`config.mk`:
```
export PLATFORM = ihp-sg13g2
export DESIGN_NAME = i2c_log_arbiter
export DESIGN_NICKNAME = d
export VERILOG_FILES = /design/src/rtl/i2c_log_arbiter.sv
export SDC_FILE = /design/constraint.sdc
export NUM_CORES = 1
export LEC_CHECK = 0
export ABC_AREA = 1
export BUFFER_PORTS_ARGS = -buffer_cell sg13g2_buf_4
export CORE_ASPECT_RATIO = 1.1
export CORE_MARGIN = 20
export CORE_UTILIZATION = 35
export CTS_BUF_LIST = sg13g2_buf_4 sg13g2_buf_8 sg13g2_buf_16
export DETAILED_ROUTE_END_ITERATION = 7
export PLACE_DENSITY_LB_ADDON = 0.15
export SETUP_SLACK_MARGIN = 0.4
export SLEW_MARGIN = 5
export SYNTH_ARGS = -nofsm -noshare
export SYNTH_HDL_FRONTEND = slang
export SYNTH_SLANG_ARGS = --single-unit
```
`constraint.sdc`:
```
create_clock -name cam1_pclk -period 3.3 [get_ports cam1_pclk]
set_clock_uncertainty 0.1 [all_clocks]
set_input_delay 0.33 -clock cam1_pclk [delete_from_list [all_inputs] [get_ports cam1_pclk]]
set_output_delay 0.33 -clock cam1_pclk [all_outputs]
set_load 0.02 [all_outputs]
```
`src/rtl/i2c_log_arbiter.sv`:
```
`default_nettype none
// ============================================================================
//  Module   : i2c_log_arbiter
//  Purpose  : Round-robin scheduler sharing the debug I2C frame logger between
//             N_REQ (page,value) producers. Holds one pending sample per
//             requester, issues one logger transaction at a time and enforces
//             a fixed idle gap after each transaction.
//  Options  : LOG_ARB_WDOG_EN - enables the busy-high watchdog in WAIT_LO and
//             the wdog_cnt abort counter (tied to 0 otherwise).
//  Revision : 1.0 - initial release
// ============================================================================
module i2c_log_arbiter #(
  parameter int N_REQ         = 4,
  parameter int GAP_CYC       = 64,
  parameter int BUSY_RISE_MAX = 8,
  parameter int WDOG_CYC      = 2700000
) (
  input  logic                 cam1_pclk,
  input  logic                 cam_resetn,
  input  logic [N_REQ-1:0]     req_valid,
  input  logic [8*N_REQ-1:0]   req_page,
  input  logic [16*N_REQ-1:0]  req_value,
  output logic [N_REQ-1:0]     pend,
  input  logic                 log_busy,
  output logic                 log_new,
  output logic [7:0]           log_page,
  output logic [15:0]          log_value,
  output logic [2:0]           grant_id,
  output logic [15:0]          drop_cnt,
  output logic [7:0]           wdog_cnt
);

  // Elaboration-time sanity check of the configuration.
  if (N_REQ < 2 || N_REQ > 8 || GAP_CYC < 1 || BUSY_RISE_MAX < 1 || WDOG_CYC < 1) begin : g_param_check
    $error("i2c_log_arbiter: illegal parameter combination");
  end

  // One counter serves both the busy-rise timeout and the idle gap.
  localparam int CNT_MAX = (GAP_CYC > BUSY_RISE_MAX) ? GAP_CYC : BUSY_RISE_MAX;
  localparam int CW      = $clog2(CNT_MAX + 1);

  typedef enum logic [2:0] {
    S_IDLE    = 3'd0,
    S_ISSUE   = 3'd1,
    S_WAIT_HI = 3'd2,
    S_WAIT_LO = 3'd3,
    S_GAP     = 3'd4
  } state_t;

  state_t          state_q, state_d;
  logic [CW-1:0]   cnt_q, cnt_d;
  logic [2:0]      rr_ptr_q, rr_ptr_d;
  logic [N_REQ-1:0] pend_q, pend_d;
  logic [7:0]      slot_page_q  [N_REQ];
  logic [7:0]      slot_page_d  [N_REQ];
  logic [15:0]     slot_value_q [N_REQ];
  logic [15:0]     slot_value_d [N_REQ];
  logic            log_new_q, log_new_d;
  logic [7:0]      log_page_q, log_page_d;
  logic [15:0]     log_value_q, log_value_d;
  logic [2:0]      grant_id_q, grant_id_d;
  logic [15:0]     drop_cnt_q, drop_cnt_d;

  logic            do_grant;
  logic            hi_found;
  logic [2:0]      hi_idx;
  logic [2:0]      any_idx;
  logic [2:0]      gnt_sel;
  logic [N_REQ-1:0] gnt_vec;
  logic [3:0]      n_drop;
  logic [16:0]     drop_sum;

`ifdef LOG_ARB_WDOG_EN
  localparam int WW = $clog2(WDOG_CYC + 1);
  logic [WW-1:0]   wd_q, wd_d;
  logic [7:0]      wdog_cnt_q, wdog_cnt_d;
`endif

  // Round-robin pick: lowest pending index at or above rr_ptr, else lowest overall.
  always_comb begin
    hi_found = 1'b0;
    hi_idx   = 3'd0;
    any_idx  = 3'd0;
    for (int i = N_REQ - 1; i >= 0; i--) begin
      if (pend_q[i]) begin
        any_idx = 3'(i);
        if (3'(i) >= rr_ptr_q) begin
          hi_found = 1'b1;
          hi_idx   = 3'(i);
        end
      end
    end
    gnt_sel  = hi_found ? hi_idx : any_idx;
    do_grant = (state_q == S_IDLE) && (|pend_q) && !log_busy;
    for (int i = 0; i < N_REQ; i++) begin
      gnt_vec[i] = do_grant && (gnt_sel == 3'(i));
    end
  end

  // Slot capture, pending flags and saturating overwrite counter.
  always_comb begin
    pend_d = pend_q;
    n_drop = 4'd0;
    for (int i = 0; i < N_REQ; i++) begin
      slot_page_d[i]  = slot_page_q[i];
      slot_value_d[i] = slot_value_q[i];
      if (req_valid[i]) begin
        slot_page_d[i]  = req_page[8*i +: 8];
        slot_value_d[i] = req_value[16*i +: 16];
        pend_d[i]       = 1'b1;
        // A sample being granted this cycle leaves the slot, so it is not lost.
        if (pend_q[i] && !gnt_vec[i]) begin
          n_drop = n_drop + 4'd1;
        end
      end else if (gnt_vec[i]) begin
        pend_d[i] = 1'b0;
      end
    end
    drop_sum   = {1'b0, drop_cnt_q} + {13'd0, n_drop};
    drop_cnt_d = drop_sum[16] ? 16'hFFFF : drop_sum[15:0];
  end

  // Transaction sequencing: grant, issue strobe, busy handshake, idle gap.
  always_comb begin
    state_d     = state_q;
    cnt_d       = cnt_q;
    rr_ptr_d    = rr_ptr_q;
    log_new_d   = 1'b0;
    log_page_d  = log_page_q;
    log_value_d = log_value_q;
    grant_id_d  = grant_id_q;
`ifdef LOG_ARB_WDOG_EN
    wd_d        = wd_q;
    wdog_cnt_d  = wdog_cnt_q;
`endif
    case (state_q)
      S_IDLE: begin
        if (do_grant) begin
          for (int i = 0; i < N_REQ; i++) begin
            if (gnt_sel == 3'(i)) begin
              log_page_d  = slot_page_q[i];
              log_value_d = slot_value_q[i];
            end
          end
          grant_id_d = gnt_sel;
          rr_ptr_d   = (gnt_sel == 3'(N_REQ - 1)) ? 3'd0 : gnt_sel + 3'd1;
          log_new_d  = 1'b1;
          state_d    = S_ISSUE;
        end
      end
      S_ISSUE: begin
        cnt_d   = '0;
        state_d = S_WAIT_HI;
      end
      S_WAIT_HI: begin
        if (log_busy) begin
          cnt_d   = '0;
`ifdef LOG_ARB_WDOG_EN
          wd_d    = '0;
`endif
          state_d = S_WAIT_LO;
        end else if (cnt_q == CW'(BUSY_RISE_MAX - 1)) begin
          // Logger never acknowledged; treat the transaction as finished.
          cnt_d   = '0;
          state_d = S_GAP;
        end else begin
          cnt_d = cnt_q + 1'b1;
        end
      end
      S_WAIT_LO: begin
        if (!log_busy) begin
          cnt_d   = '0;
          state_d = S_GAP;
        end
`ifdef LOG_ARB_WDOG_EN
        else if (wd_q == WW'(WDOG_CYC - 1)) begin
          // Logger hung: abandon the sample and keep serving the others.
          cnt_d      = '0;
          state_d    = S_GAP;
          wdog_cnt_d = (wdog_cnt_q == 8'hFF) ? 8'hFF : wdog_cnt_q + 8'd1;
        end else begin
          wd_d = wd_q + 1'b1;
        end
`endif
      end
      S_GAP: begin
        if (cnt_q == CW'(GAP_CYC - 1)) begin
          state_d = S_IDLE;
        end else begin
          cnt_d = cnt_q + 1'b1;
        end
      end
      default: begin
        state_d = S_IDLE;
      end
    endcase
  end

  // All state flops; reset abandons any in-flight transaction immediately.
  always_ff @(posedge cam1_pclk or negedge cam_resetn) begin
    if (!cam_resetn) begin
      state_q     <= S_IDLE;
      cnt_q       <= '0;
      rr_ptr_q    <= 3'd0;
      pend_q      <= '0;
      log_new_q   <= 1'b0;
      log_page_q  <= 8'd0;
      log_value_q <= 16'd0;
      grant_id_q  <= 3'd0;
      drop_cnt_q  <= 16'd0;
      for (int i = 0; i < N_REQ; i++) begin
        slot_page_q[i]  <= 8'd0;
        slot_value_q[i] <= 16'd0;
      end
`ifdef LOG_ARB_WDOG_EN
      wd_q        <= '0;
      wdog_cnt_q  <= 8'd0;
`endif
    end else begin
      state_q     <= state_d;
      cnt_q       <= cnt_d;
      rr_ptr_q    <= rr_ptr_d;
      pend_q      <= pend_d;
      log_new_q   <= log_new_d;
      log_page_q  <= log_page_d;
      log_value_q <= log_value_d;
      grant_id_q  <= grant_id_d;
      drop_cnt_q  <= drop_cnt_d;
      for (int i = 0; i < N_REQ; i++) begin
        slot_page_q[i]  <= slot_page_d[i];
        slot_value_q[i] <= slot_value_d[i];
      end
`ifdef LOG_ARB_WDOG_EN
      wd_q        <= wd_d;
      wdog_cnt_q  <= wdog_cnt_d;
`endif
    end
  end

  assign pend      = pend_q;
  assign log_new   = log_new_q;
  assign log_page  = log_page_q;
  assign log_value = log_value_q;
  assign grant_id  = grant_id_q;
  assign drop_cnt  = drop_cnt_q;
`ifdef LOG_ARB_WDOG_EN
  assign wdog_cnt  = wdog_cnt_q;
`else
  assign wdog_cnt  = 8'h00;
`endif

endmodule
`default_nettype wire

```
==> impl.org, run 1 <==
** Power
- Power spread over the standard cell area amounts to roughly 420 nW/um^2.
- Leakage dissipation :: ~1300 nW
- Sequential power share :: 0.452
- Of the total power, the share spent switching nets is 0.262.
- Power Internal :: roughly 5.2 mW
- Peak VDD IR :: roughly 7400 uV
- The completed layout was analyzed and its total power is between 7 and 8 mW.
- The share of total power dissipated in combinational logic is 0.253.
- Net switching power :: approximately 1.9 mW
- Clock Power Share :: 0.295

** Timing
- Setup violations remaining at the end of the flow were counted as 0.
- Setup repair after global routing left no endpoint under its margin.
- Final hold violation count :: 0
- Post-route clock period utilization :: 0.818
- Clock period minus worst slack :: ~2.7 ns
- Final worst hold slack :: 0.0283 ns
- Actual slew at the worst max-slew pin :: 0.425 ns
- Final count of pins violating max slew :: 0
- Setup total negative slack on the finished layout was measured at 0 ns.
- The number of max-fanout violations in the final report came to 1.
- Max-Slew Margin vs Limit :: 0.831
- Achievable Freq :: around 370 MHz
- After layout, the worst setup slack is 0.600 ns.

** Detailed routing
- The routed layout has 5,524 vias.
- DRC violations left :: 0
- The first detailed-routing pass ran for 4 iterations.
- Avg WL per Cell :: 32.7 um
- Using the TritonRoute via totals, the vias-per-cell ratio works out to 6.02.
- Final wirelength :: around 30,000 um
- Number of nets with antenna violations after routing :: 0
- Detailed routing placed a total of 372 um of wire on Metal4.
- Routed length on Metal3 :: between 10,000 and 15,000 um
- Iter 0 DRT Violations :: 283
- In the final routing, the length of wire on Metal2 measures between 15,000 and 20,000 um.

** Yosys
- The share of synthesized area in the top cell type comes to 0.599.
- Area contributors post-synth :: sg13g2_dfrbpq_1 (60%), sg13g2_mux2_1 (11%), sg13g2_nand2_1 (3.7%), sg13g2_o21ai_1 (3.6%), sg13g2_a221oi_1 (3.0%)
- In the post-synthesis netlist, the cell with the most instances is sg13g2_dfrbpq_1.
- The number of different library cells used by synthesis comes to 30.
- The most used flip-flop cell after synthesis is sg13g2_dfrbpq_1.
- Counting flops and latches in the post-synthesis netlist gives 155.
- The share of the Yosys chip area taken by registers is 0.599.
- Yosys top cell by area :: sg13g2_dfrbpq_1
- Mapped Cells :: 651
- Counting instances in the post-synthesis netlist gives the leading cell types as sg13g2_dfrbpq_1 (155), sg13g2_mux2_1 (78), sg13g2_nand2_1 (65).
- Warning count from the yosys run :: 1
- Total standard cell area after synthesis :: 12,700 um^2
- Syn_area_per_cell :: ~20 um^2

** Status
- The checks that failed: fanout limit.
- The run finished, with violations left.

** Min path
- Worst hold path stage count :: 3
- Worst Hold Launch :: req_value[8]
- The path class of the tightest hold or removal check is input pin to register.
- Sink of the worst hold path :: slot_value_q[56]$_DFFE_PN0P_

** Place
- Pre-CTS setup slack :: around 0.12 ns
- Summing all placed instances gives a cell area of 15,100 um^2.
- IO buf count :: 149
- Placed wire-length estimate :: around 23,000 um
- RePlAce Congestion :: between 0.5 and 0.6

** Floorplan
- Area enclosed by the die boundary :: around 53,000 um^2
- The initial utilization of the core area, before any placement, comes to 0.357.
- From bottom edge to top edge, the die measures 240 um.
- The initialized floorplan defines 52 standard-cell rows.
- IO Count :: ~160
- During tapcell insertion the tool placed 0 well taps.
- The die is 222 um wide.
- Floorplan core area :: between 30,000 and 40,000 um^2

** Layout
- The finished cells cover about 17,000 um^2.
- For this run, the post-layout net count is 1,017.
- Total inserted antenna cells :: 0
- Area growth from synthesis to final layout :: 33.1%
- After filler insertion, the fill cell instance count of the layout stands at 2,053.
- Fraction of layout instances using a drive strength above 1 :: 0.265

** Worst setup path
- The number of cells on the worst reg-to-reg path is 26.
- In this run the worst path has a maximum fanout of 7.
- Capturing element type of the critical path :: register
- The setup path with the least slack is of type register to register.
- For flop-to-flop paths, the worst setup slack is 0.60 ns.
- STA puts the critical path data required time at ~3.4 ns.
- Critical R2R Launch :: state_q[1]$_DFFE_PN0P_
- Startpoint kind of the worst setup timing path :: register
- Worst R2R End :: drop_cnt[6]$_DFF_PN0_
- Data arrival time of the worst path :: roughly 2.8 ns

** Global route
- Wire length of the first global-routing pass :: ~45,000 um
- Entering global routing, the biggest net connects 17 pins.
- Via count of the first global-routing pass :: roughly 6,000
- In the global route stage, overall resource usage came out at 0.0755.
- Initial antenna violation count :: 0
- Global routing finished with a remaining overflow of 0.

** CTS
- Number of CTS-inserted buffers :: just under 50
- Clock slew at reported path FFs :: about 0.030 ns
- TritonCTS clock tree :: done
- Clock latency on the worst-skew pair :: between 0.3 and 0.4 ns
- Sink count of the clock tree :: approximately 160
- Cell chosen for the clock root :: sg13g2_buf_8
- Max clock buf depth :: 3
- The H-tree generated during clock tree synthesis spans 5 levels.

** Flow run
- Across the run, the number of max-cap violations was 0.
[worst max path at each step]
stage,startpoint,end
3_5_place_dp,log_busy,drop_cnt[6]$_DFF_PN0_
4_1_cts,pend[2]$_DFFE_PN0P_,drop_cnt[6]$_DFF_PN0_
3_3_place_gp,log_busy,drop_cnt[4]$_DFF_PN0_
6_report,state_q[1]$_DFFE_PN0P_,drop_cnt[6]$_DFF_PN0_
2_1_floorplan,log_busy,drop_cnt[8]$_DFF_PN0_
5_1_grt,state_q[1]$_DFFE_PN0P_,drop_cnt[8]$_DFF_PN0_
[power by group through the flow]
stage	Combinational [mW]	Sequential, mW	Clock (mW)
2_1_floorplan	0.882	3.26	0
3_3_place_gp	1.69	3.20	0
3_5_place_dp	1.71	3.21	0
4_1_cts	1.73	3.19	2.10
5_1_grt	1.97	3.22	2.19
6_report	1.78	3.19	2.08
[layout make-up]
cell class	instances	area, um^2	share of cell area
Clock buffer	49	1500	0.0891
Clock inverter	5	27.2	0.00161
Inverter	67	376	0.0222
Multi-Input combinational cell	390	4420	0.262
Sequential cell	155	7600	0.450
Tie cell	9	65.3	0.00387
Timing Repair Buffer	242	2890	0.171
[critical path, stage by stage, from the launching register on]
cell,delay (ns)
sg13g2_dfrbpq_1,0.20
sg13g2_nor3_2,0.14
sg13g2_nor2b_2,0.19
sg13g2_buf_8,0.12
sg13g2_nand3_1,0.13
sg13g2_nand2_2,0.07
sg13g2_nand2_2,0.06
sg13g2_nand3_1,0.06
sg13g2_nand2_2,0.08
sg13g2_xnor2_1,0.14
sg13g2_nor2_2,0.12
sg13g2_a21oi_2,0.10
sg13g2_nand2_1,0.06
sg13g2_nand4_1,0.13
sg13g2_buf_1,0.10
sg13g2_buf_1,0.07
sg13g2_buf_1,0.06
sg13g2_buf_1,0.06
sg13g2_buf_1,0.06
sg13g2_buf_1,0.06
sg13g2_buf_1,0.07
sg13g2_buf_1,0.06
sg13g2_buf_1,0.06
sg13g2_buf_1,0.07
sg13g2_nor2_1,0.08
sg13g2_nor2_1,0.05
sg13g2_o21ai_1,0.08
[sequential cells by signal, summed over array words and instances, names as in the netlist]
name and flops:
log_new 1, slot_value_q 64, slot_page_q 32, log_page 8, grant_id 2, pend 4
state_q 3, drop_cnt 16, log_value 16, rr_ptr_q 2, cnt_q 7
[what timing repair did]
action,CTS,global route
gates cloned,0,0
endpoints found under the setup margin,14,16
pin swaps,2,7
setup buffers,3,25
resized for setup,3,9
endpoints found under the hold margin,1,1
hold buffers,1,1
[routing by layer]
metal,share of wire,global-route usage,vias up
Metal1,-,-,2881
Metal2,0.52,0.180,2567
Metal3,0.47,0.127,76
Metal4,0.012,0,0
Metal5,0,0,-
[kinds of logic (layout without fill, tap and decap cells)]
family	after synthesis	in the layout	synth area share
simple gates	170	170	0.113
compound gates	137	137	0.117
mux	78	78	0.112
other cells	1	9	0.000572
xor+xnor	5	5	0.00572
flops	155	155	0.599
buf+inv	105	363	0.0534
[through the flow]
step,util,instances
finish,0.475,917
detailed placement,0.424,833
global route,0.475,917
global placement,0.424,833
CTS,0.468,891
floorplan,-,659
[cell usage in the layout (no fill, tap or decap), drive strengths merged]
| cell type | instances |
|---|---|
| a21o | 11 |
| a21oi | 25 |
| a221oi | 26 |
| a22oi | 25 |
| and2 | 1 |
| buf | 289 |
| dfrbpq | 155 |
| dlygate4sd3 | 2 |
| inv | 72 |
| mux2 | 78 |
| nand2 | 77 |
| nand2b | 5 |
| nand3 | 12 |
| nand4 | 5 |
| nor2 | 56 |
| nor2b | 4 |
| nor3 | 8 |
| nor4 | 2 |
| o21ai | 50 |
| tielo | 9 |
| xnor2 | 5 |
No activity file was read; power rests on OpenSTA's default activity.
==> run 2, diff against run 1 <==
clock period = 2.3 ns   (was 3.3 ns; I/O delays follow)
==> run 2 against run 1 <==
Compared with the run above: the run ends with fanout limit, setup timing unresolved; worst hold slack better by 0.041 ns; sequential share of layout area down 5.9 points; fmax up 4.1%; cell area up 15%; sequential power up 43%; flip-flop and latch count unchanged; cell count up 23%; combinational power up 74%; setup slack worse by 0.89 ns; critical path type unchanged.
==> impl.org, run 2 (same netlist as run 1, synthesis figures left out) <==
** Status
- Status :: finished, violations left (unchanged)
- Violations in the final reports: fanout limit, setup timing (was fanout limit).

** Layout
- The layout-stage area growth over the synthesis result was 53.4% (was 33.1%).
- Post-Layout Inst Area :: 19,500 um^2 (was 16,900 um^2)
- The final standard cell utilization of the core is 0.547 (was 0.475).
- The filler-free cell count of the finished design was 1,125 (was 917).
- The number of flip-flops under the largest register name came to 64 (unchanged).
- Top flop regs :: slot_value_q: 64 flops, slot_page_q: 32 flops (unchanged)
- Most frequent cells in the layout :: sg13g2_buf_1 (178), sg13g2_buf_4 (149), sg13g2_dfrbpq_1 (147) (was sg13g2_buf_4 (151), sg13g2_dfrbpq_1 (150), sg13g2_buf_1 (86))
- The most frequent standard cell in the layout excluding fill and tap cells is sg13g2_buf_1 (was sg13g2_buf_4).
- The total number of nets in the final design was 1,223 (was 1,017).
- The total of fill cells in the finished design came to 1,889 (was 2,053).
- Fraction of layout instances using a drive strength above 1 :: 0.262 (was 0.265)
- Total inserted antenna cells :: 0 (unchanged)
- The register with the most flip-flops is slot_value_q (unchanged).

** CTS
- The number of clock sinks seen by CTS is 155 (unchanged).
- Clock slew at reported path FFs :: 0.03 ns (about the same)
- The maximum number of buffers from clock root to sink came to 3 (unchanged).
- The clock latency on the worst-skew pair is 0.37 ns (about the same).
- Level count of the clock H-tree :: 5 (unchanged)
- Cell chosen for the clock root :: sg13g2_buf_8 (unchanged)
- TritonCTS clock tree :: done (unchanged)
- The number of buffers added by the clock tree synthesis step is 49 (unchanged).

** Floorplan
- The die height was 240 um (unchanged).
- Floorplan core area :: 35,600 um^2 (unchanged)
- Chip Width :: 222 um (unchanged)
- The count of standard-cell rows is 52 (unchanged).
- Initial core utilization :: 0.357 (unchanged)
- The number of tap instances came to 0 (unchanged).
- The I/O pin count came to 159 (unchanged).
- The floorplan die area was 53,100 um^2 (unchanged).

** Worst setup path
- The length in cells of the worst reg-to-reg path is 31 (was 26).
- Dominant cell type by count on the critical path :: sg13g2_buf_1 (unchanged)
- Data arrival time of the worst path :: 2.75 ns (was 2.84 ns)
- The destination of the worst register-to-register timing path is pend[1]$_DFFE_PN0P_ (was drop_cnt[6]$_DFF_PN0_).
- The type of the worst setup path is register to register (unchanged).
- Maximum net fanout on the critical path :: 7 (unchanged)
- The beginning of the worst register-to-register path is pend[1]$_DFFE_PN0P_ (was state_q[1]$_DFFE_PN0P_).
- The critical-path cell with the highest stage delay is sg13g2_dfrbpq_2 (was sg13g2_dfrbpq_1).
- The reg-to-reg setup timing slack came to -0.29 ns (was 0.60 ns).
- The maximum cell stage delay along the critical path is 0.23 ns (was 0.20 ns).
- Capturing element type of the critical path :: register (unchanged)
- The data required time of the critical path was 2.45 ns (was 3.44 ns).
- Startpoint kind of the worst setup timing path :: register (unchanged)

** Power
- The portion of total power attributed to the clock network came to 0.282 (was 0.295).
- The combinational fraction of design power is 0.290 (was 0.253).
- Proportion of total power due to net switching :: 0.266 (was 0.262)
- The design internal power was 7.81 mW (was 5.20 mW).
- The power density of the placed cells is 547 nW/um^2 (was 418 nW/um^2).
- The peak supply drop is 6350 uV (was 7390 uV).
- Net switching power :: 2.84 mW (was 1.85 mW)
- Leakage dissipation :: 1190 nW (was 1300 nW)
- Sequential power share :: 0.428 (was 0.452)

** Min path
- The type of the tightest min-delay check is input pin to register (unchanged).
- Worst hold path stage count :: 4 (was 3)
- The startpoint of the tightest hold check path is log_busy (was req_value[8]).
- The endpoint of the worst hold-timing path was state_q[0]$_DFFE_PN0P_ (was slot_value_q[56]$_DFFE_PN0P_).

** Place
- The placed wire-length estimate after detailed placement came to 23,900 um (was 23,300 um).
- The routability congestion estimate was 0.535 (was 0.533).
- Pre-CTS setup slack :: -0.203 ns (was 0.124 ns)
- The total placed cells including tap cells came to 883 (was 833).
- Instance area after placement :: 15,500 um^2 (was 15,100 um^2)
- The number of port buffers is 149 (unchanged).

** Global route
- The all-layer global routing usage is 0.0824 (was 0.0755).
- Wire length of the first global-routing pass :: 49,700 um (was 44,600 um)
- The number of global-route vias before repair came to 6,942 (was 6,021).
- Grt ovf :: 0 (unchanged)
- Maximum number of pins on one net before global-route repair :: 17 (unchanged)
- The number of antenna violations at the first check in global routing came to 0 (unchanged).

** Timing
- The time the worst path needs with I/O delays and setup was 2.59 ns (was 2.70 ns).
- The hold slack came to 0.0692 ns (was 0.0283 ns).
- Final count of pins violating max slew :: 0 (unchanged)
- Max-Slew Margin vs Limit :: 0.881 (was 0.831)
- Actual slew at the worst max-slew pin :: 0.299 ns (was 0.425 ns)
- Post-route clock period utilization :: 1.13 (was 0.818)
- Endpoints failing setup :: 17 (was 0)
- The worst setup margin came to -0.294 ns (was 0.600 ns).
- Unrepaired setup endpoints after global routing :: yes (was no)
- Pins over their fanout limit :: 1 (unchanged)
- Achievable Freq :: 386 MHz (was 370 MHz)
- The number of failing hold endpoints at the final stage came to 0 (unchanged).

** Detailed routing
- Routed length on Metal3 :: 14,500 um (was 13,900 um)
- DRT Pass-1 Iters :: 4 (unchanged)
- The final wirelength was 32,800 um (was 29,900 um).
- The number of vias after detailed routing came to 6,360 (was 5,524).
- Number of nets with antenna violations after routing :: 0 (unchanged)
- The number of DRC markers in iteration 0 is 295 (was 283).
- Metal4 WL post-DR :: 878 um (was 372 um)
- The Metal2 routed wirelength after detailed routing was 17,400 um (was 15,600 um).
- Avg WL per Cell :: 29.2 um (was 32.7 um)
- Detailed-route vias per instance :: 5.65 (was 6.02)
- The total DRC errors in the routed layout was 0 (unchanged).

** Flow run
- The number of max-cap violations was 0 (unchanged).
[run 2: cell count changes in the layout (fill, tap and decap cells not counted), moves of 3 or more]
| cell | delta |
|---|---|
| sg13g2_dlygate4sd3_1 | +100 |
| sg13g2_inv_4 | +3 |
| sg13g2_nand2_1 | -17 |
| sg13g2_dfrbpq_1 | -3 |
| sg13g2_dfrbpq_2 | +3 |
| sg13g2_nor2_1 | -10 |
| sg13g2_buf_2 | +15 |
| sg13g2_nand2_2 | +17 |
| sg13g2_nor2_2 | +10 |
| sg13g2_buf_1 | +92 |
[run 2: stage by stage]
stage | power (mW) | TNS, ns
floorplan | 5.96 | -1.60
global placement | 7.15 | -1.00
detailed placement | 7.20 | -2.84
CTS | 10.6 | -0.843
global route | 11.1 | -6.25
finish | 10.6 | -2.66
[run 2: what timing repair did]
action / in CTS / in global routing
endpoints found under the setup margin: 23 / 42
cloned: 0 / 0
hold buffers: 102 / 0
pin swaps: 10 / 18
resized for setup: 23 / 29
setup buffers: 70 / 14
hold endpoints to repair: 100 / 0
[run 2: worst max-delay path by stage]
stage / start / end / slack (ns) / cells past startpoint
floorplan: pend[1]$_DFFE_PN0P_ / drop_cnt[8]$_DFF_PN0_ / -0.14 / 24
global placement: log_busy / drop_cnt[4]$_DFF_PN0_ / -0.08 / 24
detailed placement: rr_ptr_q[1]$_DFFE_PN0P_ / drop_cnt[10]$_DFF_PN0_ / -0.20 / 23
CTS: pend[1]$_DFFE_PN0P_ / drop_cnt[10]$_DFF_PN0_ / -0.08 / 23
global route: pend[1]$_DFFE_PN0P_ / pend[1]$_DFFE_PN0P_ / -0.44 / 31
finish: pend[1]$_DFFE_PN0P_ / pend[1]$_DFFE_PN0P_ / -0.29 / 31
[run 2: per-layer routing]
metal   vias to the layer above  global-route usage  part of all wire
Metal1                     3296                   -                 -
Metal5                        -                   0                 0
Metal2                     2932               0.205              0.53
Metal3                      132               0.131              0.44
Metal4                        0             0.00107             0.027
[run 2: power by group through the flow]
stage	clock network [mW]	logic, mW	registers, mW
after floorplan	0	1.27	4.69
after global placement	0	2.58	4.57
after detailed placement	0	2.61	4.59
after CTS	3.03	2.96	4.57
after global routing	3.15	3.38	4.61
final	3.00	3.09	4.56
[run 2: cell type report]
| cell class | count | area (um^2) | area share |
|---|---|---|---|
| clock buffers | 49 | 1500 | 0.0773 |
| repair buffers | 448 | 5320 | 0.273 |
| clock inverters | 7 | 38.1 | 0.00196 |
| multi-input cells | 390 | 4530 | 0.233 |
| inverters | 67 | 394 | 0.0202 |
| flip-flops and latches | 155 | 7610 | 0.391 |
| tie cells | 9 | 65.3 | 0.00336 |
[run 2: critical path, delay by kind of cell, from the launching register on]
family	cells	cell delay (ns)
buffers and inverters	25	1.65
AOI/OAI and AO/OA	1	0.10
and+or+nand+nor	5	0.36
DFF	1	0.23
==> run 3, diff against run 2 <==
clock period = 2.6 ns   (was 2.3 ns; I/O delays follow)
==> run 3 against run 2 <==
Compared with the run above: the run ends with fanout limit unresolved; global-route usage decreased by 0.52 points; non-clock buffer count shrank 100; count of clock-buffer cells in the layout unchanged; wire length decreased by 6.3%; power is 15% lower; flip-flop and latch count unchanged; die area is the same; sequential share of layout area rose by 1.8 points; first-iteration DRC count down 17%.
==> impl.org, run 3 (same netlist as run 1, synthesis figures left out) <==
** Status
- Status: finished, violations left (unchanged).
- Violations in the final reports: fanout limit (was fanout limit, setup timing).

** Floorplan
- Tap cell count :: 0 (unchanged)
- Chip Width :: 222 um (unchanged)
- The core box area was 35,600 um^2 (unchanged).
- Std-Cell Rows :: 52 (unchanged)
- Area enclosed by the die boundary :: 53,100 um^2 (unchanged)
- The I/O pin count came to 159 (unchanged).
- Initial core utilization :: 0.357 (unchanged)
- The die height came to 240 um (unchanged).

** Layout
- The area taken by flip-flops and latches is 7610 um^2 (about the same).
- Most frequent cells in the layout: sg13g2_buf_4 (149), sg13g2_dfrbpq_1 (148), sg13g2_dlygate4sd3_1 (97) (was sg13g2_buf_1 (178), sg13g2_buf_4 (149), sg13g2_dfrbpq_1 (147)).
- The ratio of cells with drive above 1 in the final layout was 0.251 (was 0.262).
- The layout-stage area growth over the synthesis result was 46.5% (was 53.4%).
- Top flop regs: slot_value_q: 64 flops, slot_page_q: 32 flops (unchanged).
- The antenna diode instance count was 0 (unchanged).
- Filler cells :: 1,911 (was 1,889)
- Number of nets in the finished design :: 1,123 (was 1,223)
- Commonest non-fill, non-tap cell in the layout :: sg13g2_buf_4 (was sg13g2_buf_1)
- The filler-free cell count of the finished design is 1,025 (was 1,125).
- The total area of multi-input combinational cells is 4450 um^2 (was 4530 um^2).
- Flip-flop count of the largest register, all copies and words added :: 64 (unchanged)
- The register with the most flip-flops was slot_value_q (unchanged).

** Power
- The design internal power came to 6.69 mW (was 7.81 mW).
- The total net switching power is 2.37 mW (was 2.84 mW).
- Leakage dissipation :: 1230 nW (was 1190 nW)
- The portion of total power attributed to the clock network was 0.292 (was 0.282).
- Proportion of total power due to net switching :: 0.262 (was 0.266)
- The combinational fraction of design power came to 0.263 (was 0.290).
- The peak supply drop is 5800 uV (was 6350 uV).
- The power density of the placed cells came to 487 nW/um^2 (was 547 nW/um^2).
- Sequential power share :: 0.445 (was 0.428)

** Worst setup path
- CP max stage cell :: sg13g2_dfrbpq_2 (unchanged)
- Crit path cell chain :: inv_2 -> nor3_2 -> inv_2 -> nand2_2 -> nor2_2 -> nand2_2 -> buf_2 -> nor2_2 -> nor3_2 -> nand3_1 -> nand3_1 -> a21oi_2 -> nand2_1 -> nand4_1 -> nor3_2 -> nand4_1 -> nor3_2 -> inv_2 -> nor2_2 -> nand2_2 -> buf_8 -> o21ai_1
- Dominant cell type by count on the critical path :: sg13g2_nor3_2 (was sg13g2_buf_1)
- The worst-path maximum fanout came to 8 (was 7).
- The kind of capture point of the worst setup path is a register (unchanged).
- The length in cells of the worst reg-to-reg path came to 22 (was 31).
- The destination of the worst register-to-register timing path is drop_cnt[8]$_DFF_PN0_ (was pend[1]$_DFFE_PN0P_).
- The arrival time reported for the critical path endpoint was 2.55 ns (was 2.75 ns).
- The data required time of the critical path came to 2.74 ns (was 2.45 ns).
- The element type at the critical path start was a register (unchanged).
- The reg-to-reg setup timing slack was 0.18 ns (was -0.29 ns).
- Critical R2R Launch :: pend[0]$_DFFE_PN0P_ (was pend[1]$_DFFE_PN0P_)
- Path type of the worst setup path :: register to register (unchanged)
- The maximum cell stage delay along the critical path came to 0.21 ns (was 0.23 ns).

** Detailed routing
- The routed via count divided by cell count is 5.78 (was 5.65).
- Iter 0 DRT Violations :: 245 (was 295)
- The total DRC errors in the routed layout is 0 (unchanged).
- Vias :: 5,927 (was 6,360)
- DRT Pass-1 Iters :: 4 (unchanged)
- Avg WL per Cell :: 30.0 um (was 29.2 um)
- The post-route antenna net violation count was 0 (unchanged).
- The final wirelength is 30,700 um (was 32,800 um).

** Min path
- Sink of the worst hold path :: state_q[0]$_DFFE_PN0P_ (unchanged)
- The number of cells traversed by the worst hold path came to 3 (was 4).
- The type of the tightest min-delay check is input pin to register (unchanged).
- Worst Hold Launch :: log_busy (unchanged)

** Flow run
- Number of max-cap violations :: 0 (unchanged)

** CTS
- Clock slew at reported path FFs :: 0.03 ns (about the same)
- The CTS tree was done (unchanged).
- The clock latency on the worst-skew pair came to 0.37 ns (about the same).
- Cell chosen for the clock root :: sg13g2_buf_8 (unchanged)
- Number of CTS-inserted buffers :: 49 (unchanged)
- Max clock buf depth :: 3 (unchanged)
- The depth of the CTS H-tree came to 5 (unchanged).
- Sink count of the clock tree :: 155 (unchanged)

** Timing
- Achievable Freq :: 414 MHz (was 386 MHz)
- Unrepaired setup endpoints after global routing :: yes (unchanged)
- Pins over their fanout limit :: 1 (unchanged)
- Final count of pins violating max slew :: 0 (unchanged)
- The post-route clock period utilization was 0.929 (was 1.13).
- The time the worst path needs with I/O delays and setup is 2.42 ns (was 2.59 ns).
- Actual slew at the worst max-slew pin :: 0.386 ns (was 0.299 ns)
- The worst max-slew margin expressed relative to the limit is 0.846 (was 0.881).
- Final hold violation count :: 0 (unchanged)
- Endpoints failing setup :: 0 (was 17)
- Min setup slack post-route :: 0.184 ns (was -0.294 ns)

** Global route
- Wire length of the first global-routing pass :: 46,500 um (was 49,700 um)
- Grt ovf :: 0 (unchanged)
- The number of antenna violations at the first check in global routing came to 0 (unchanged).
- Maximum number of pins on one net before global-route repair :: 17 (unchanged)
- Total GRT Usage :: 0.0772 (was 0.0824)
- Via count of the first global-routing pass :: 6,510 (was 6,942)

** Place
- Placed wire-length estimate :: 23,200 um (was 23,900 um)
- The total placed cells including tap cells came to 843 (was 883).
- IO buf count :: 149 (unchanged)
- The routability congestion estimate came to 0.530 (was 0.535).
- The setup slack at placement was -0.0489 ns (was -0.203 ns).
run 3: how the worst max path moves through the flow:
stage	start	end
floorplan	pend[1]$_DFFE_PN0P_	drop_cnt[8]$_DFF_PN0_
global placement	log_busy	drop_cnt[4]$_DFF_PN0_
detailed placement	log_busy	drop_cnt[5]$_DFF_PN0_
CTS	rr_ptr_q[1]$_DFFE_PN0P_	drop_cnt[8]$_DFF_PN0_
global route	pend[0]$_DFFE_PN0P_	drop_cnt[12]$_DFF_PN0_
finish	pend[0]$_DFFE_PN0P_	drop_cnt[8]$_DFF_PN0_
run 3: power groups by stage:
stage | Clock (mW) | Sequential, mW | Combinational, mW
final | 2.64 | 4.03 | 2.38
after global routing | 2.79 | 4.07 | 2.63
after CTS | 2.67 | 4.04 | 2.40
after detailed placement | 0 | 4.06 | 2.20
after global placement | 0 | 4.06 | 2.18
after floorplan | 0 | 4.15 | 1.12
run 3: critical path: cells and delay by family, from the launching register on:
| family | cells | cell delay [ns] |
|---|---|---|
| simple gates | 15 | 1.50 |
| buf+inv | 5 | 0.35 |
| flops | 1 | 0.21 |
| compound gates | 2 | 0.12 |
run 3: metrics by stage:
step | area, um^2 | utilization | total power [mW] | setup TNS [ns] | hold WS [ns]
2_1_floorplan | 12800 | - | 5.27 | 0 | 0.172
3_3_place_gp | 15200 | 0.426 | 6.24 | 0 | 0.185
3_5_place_dp | 15200 | 0.426 | 6.26 | -0.272 | 0.186
4_1_cts | 18600 | 0.522 | 9.11 | 0 | 0.0137
5_1_grt | 18600 | 0.522 | 9.49 | -0.493 | 0.0183
6_report | 18600 | 0.522 | 9.06 | 0 | 0.0404
run 3: final cells by class:
| cell class | instances | area share |
|---|---|---|
| Clock buffer | 49 | 0.0809 |
| Clock inverter | 7 | 0.00205 |
| Multi-Input combinational cell | 390 | 0.239 |
| Inverter | 67 | 0.0204 |
| Sequential cell | 155 | 0.409 |
| Timing Repair Buffer | 348 | 0.244 |
| Tie cell | 9 | 0.00351 |
run 3: timing repair:
action	CTS	global route
setup endpoints to repair	16	23
gates resized for setup	11	2
pin swaps	18	1
setup buffers	28	1
hold buffers	97	0
endpoints found under the hold margin	97	0
run 3: routing by layer:
layer / wire (um) / part of all wire / GRT usage / up-vias
Metal5: 5 / 0.00016 / 0 / -
Metal4: 555 / 0.018 / 0.000492 / 2
Metal1: - / - / - / 3084
Metal2: 16100 / 0.52 / 0.187 / 2760
Metal3: 14100 / 0.46 / 0.127 / 81
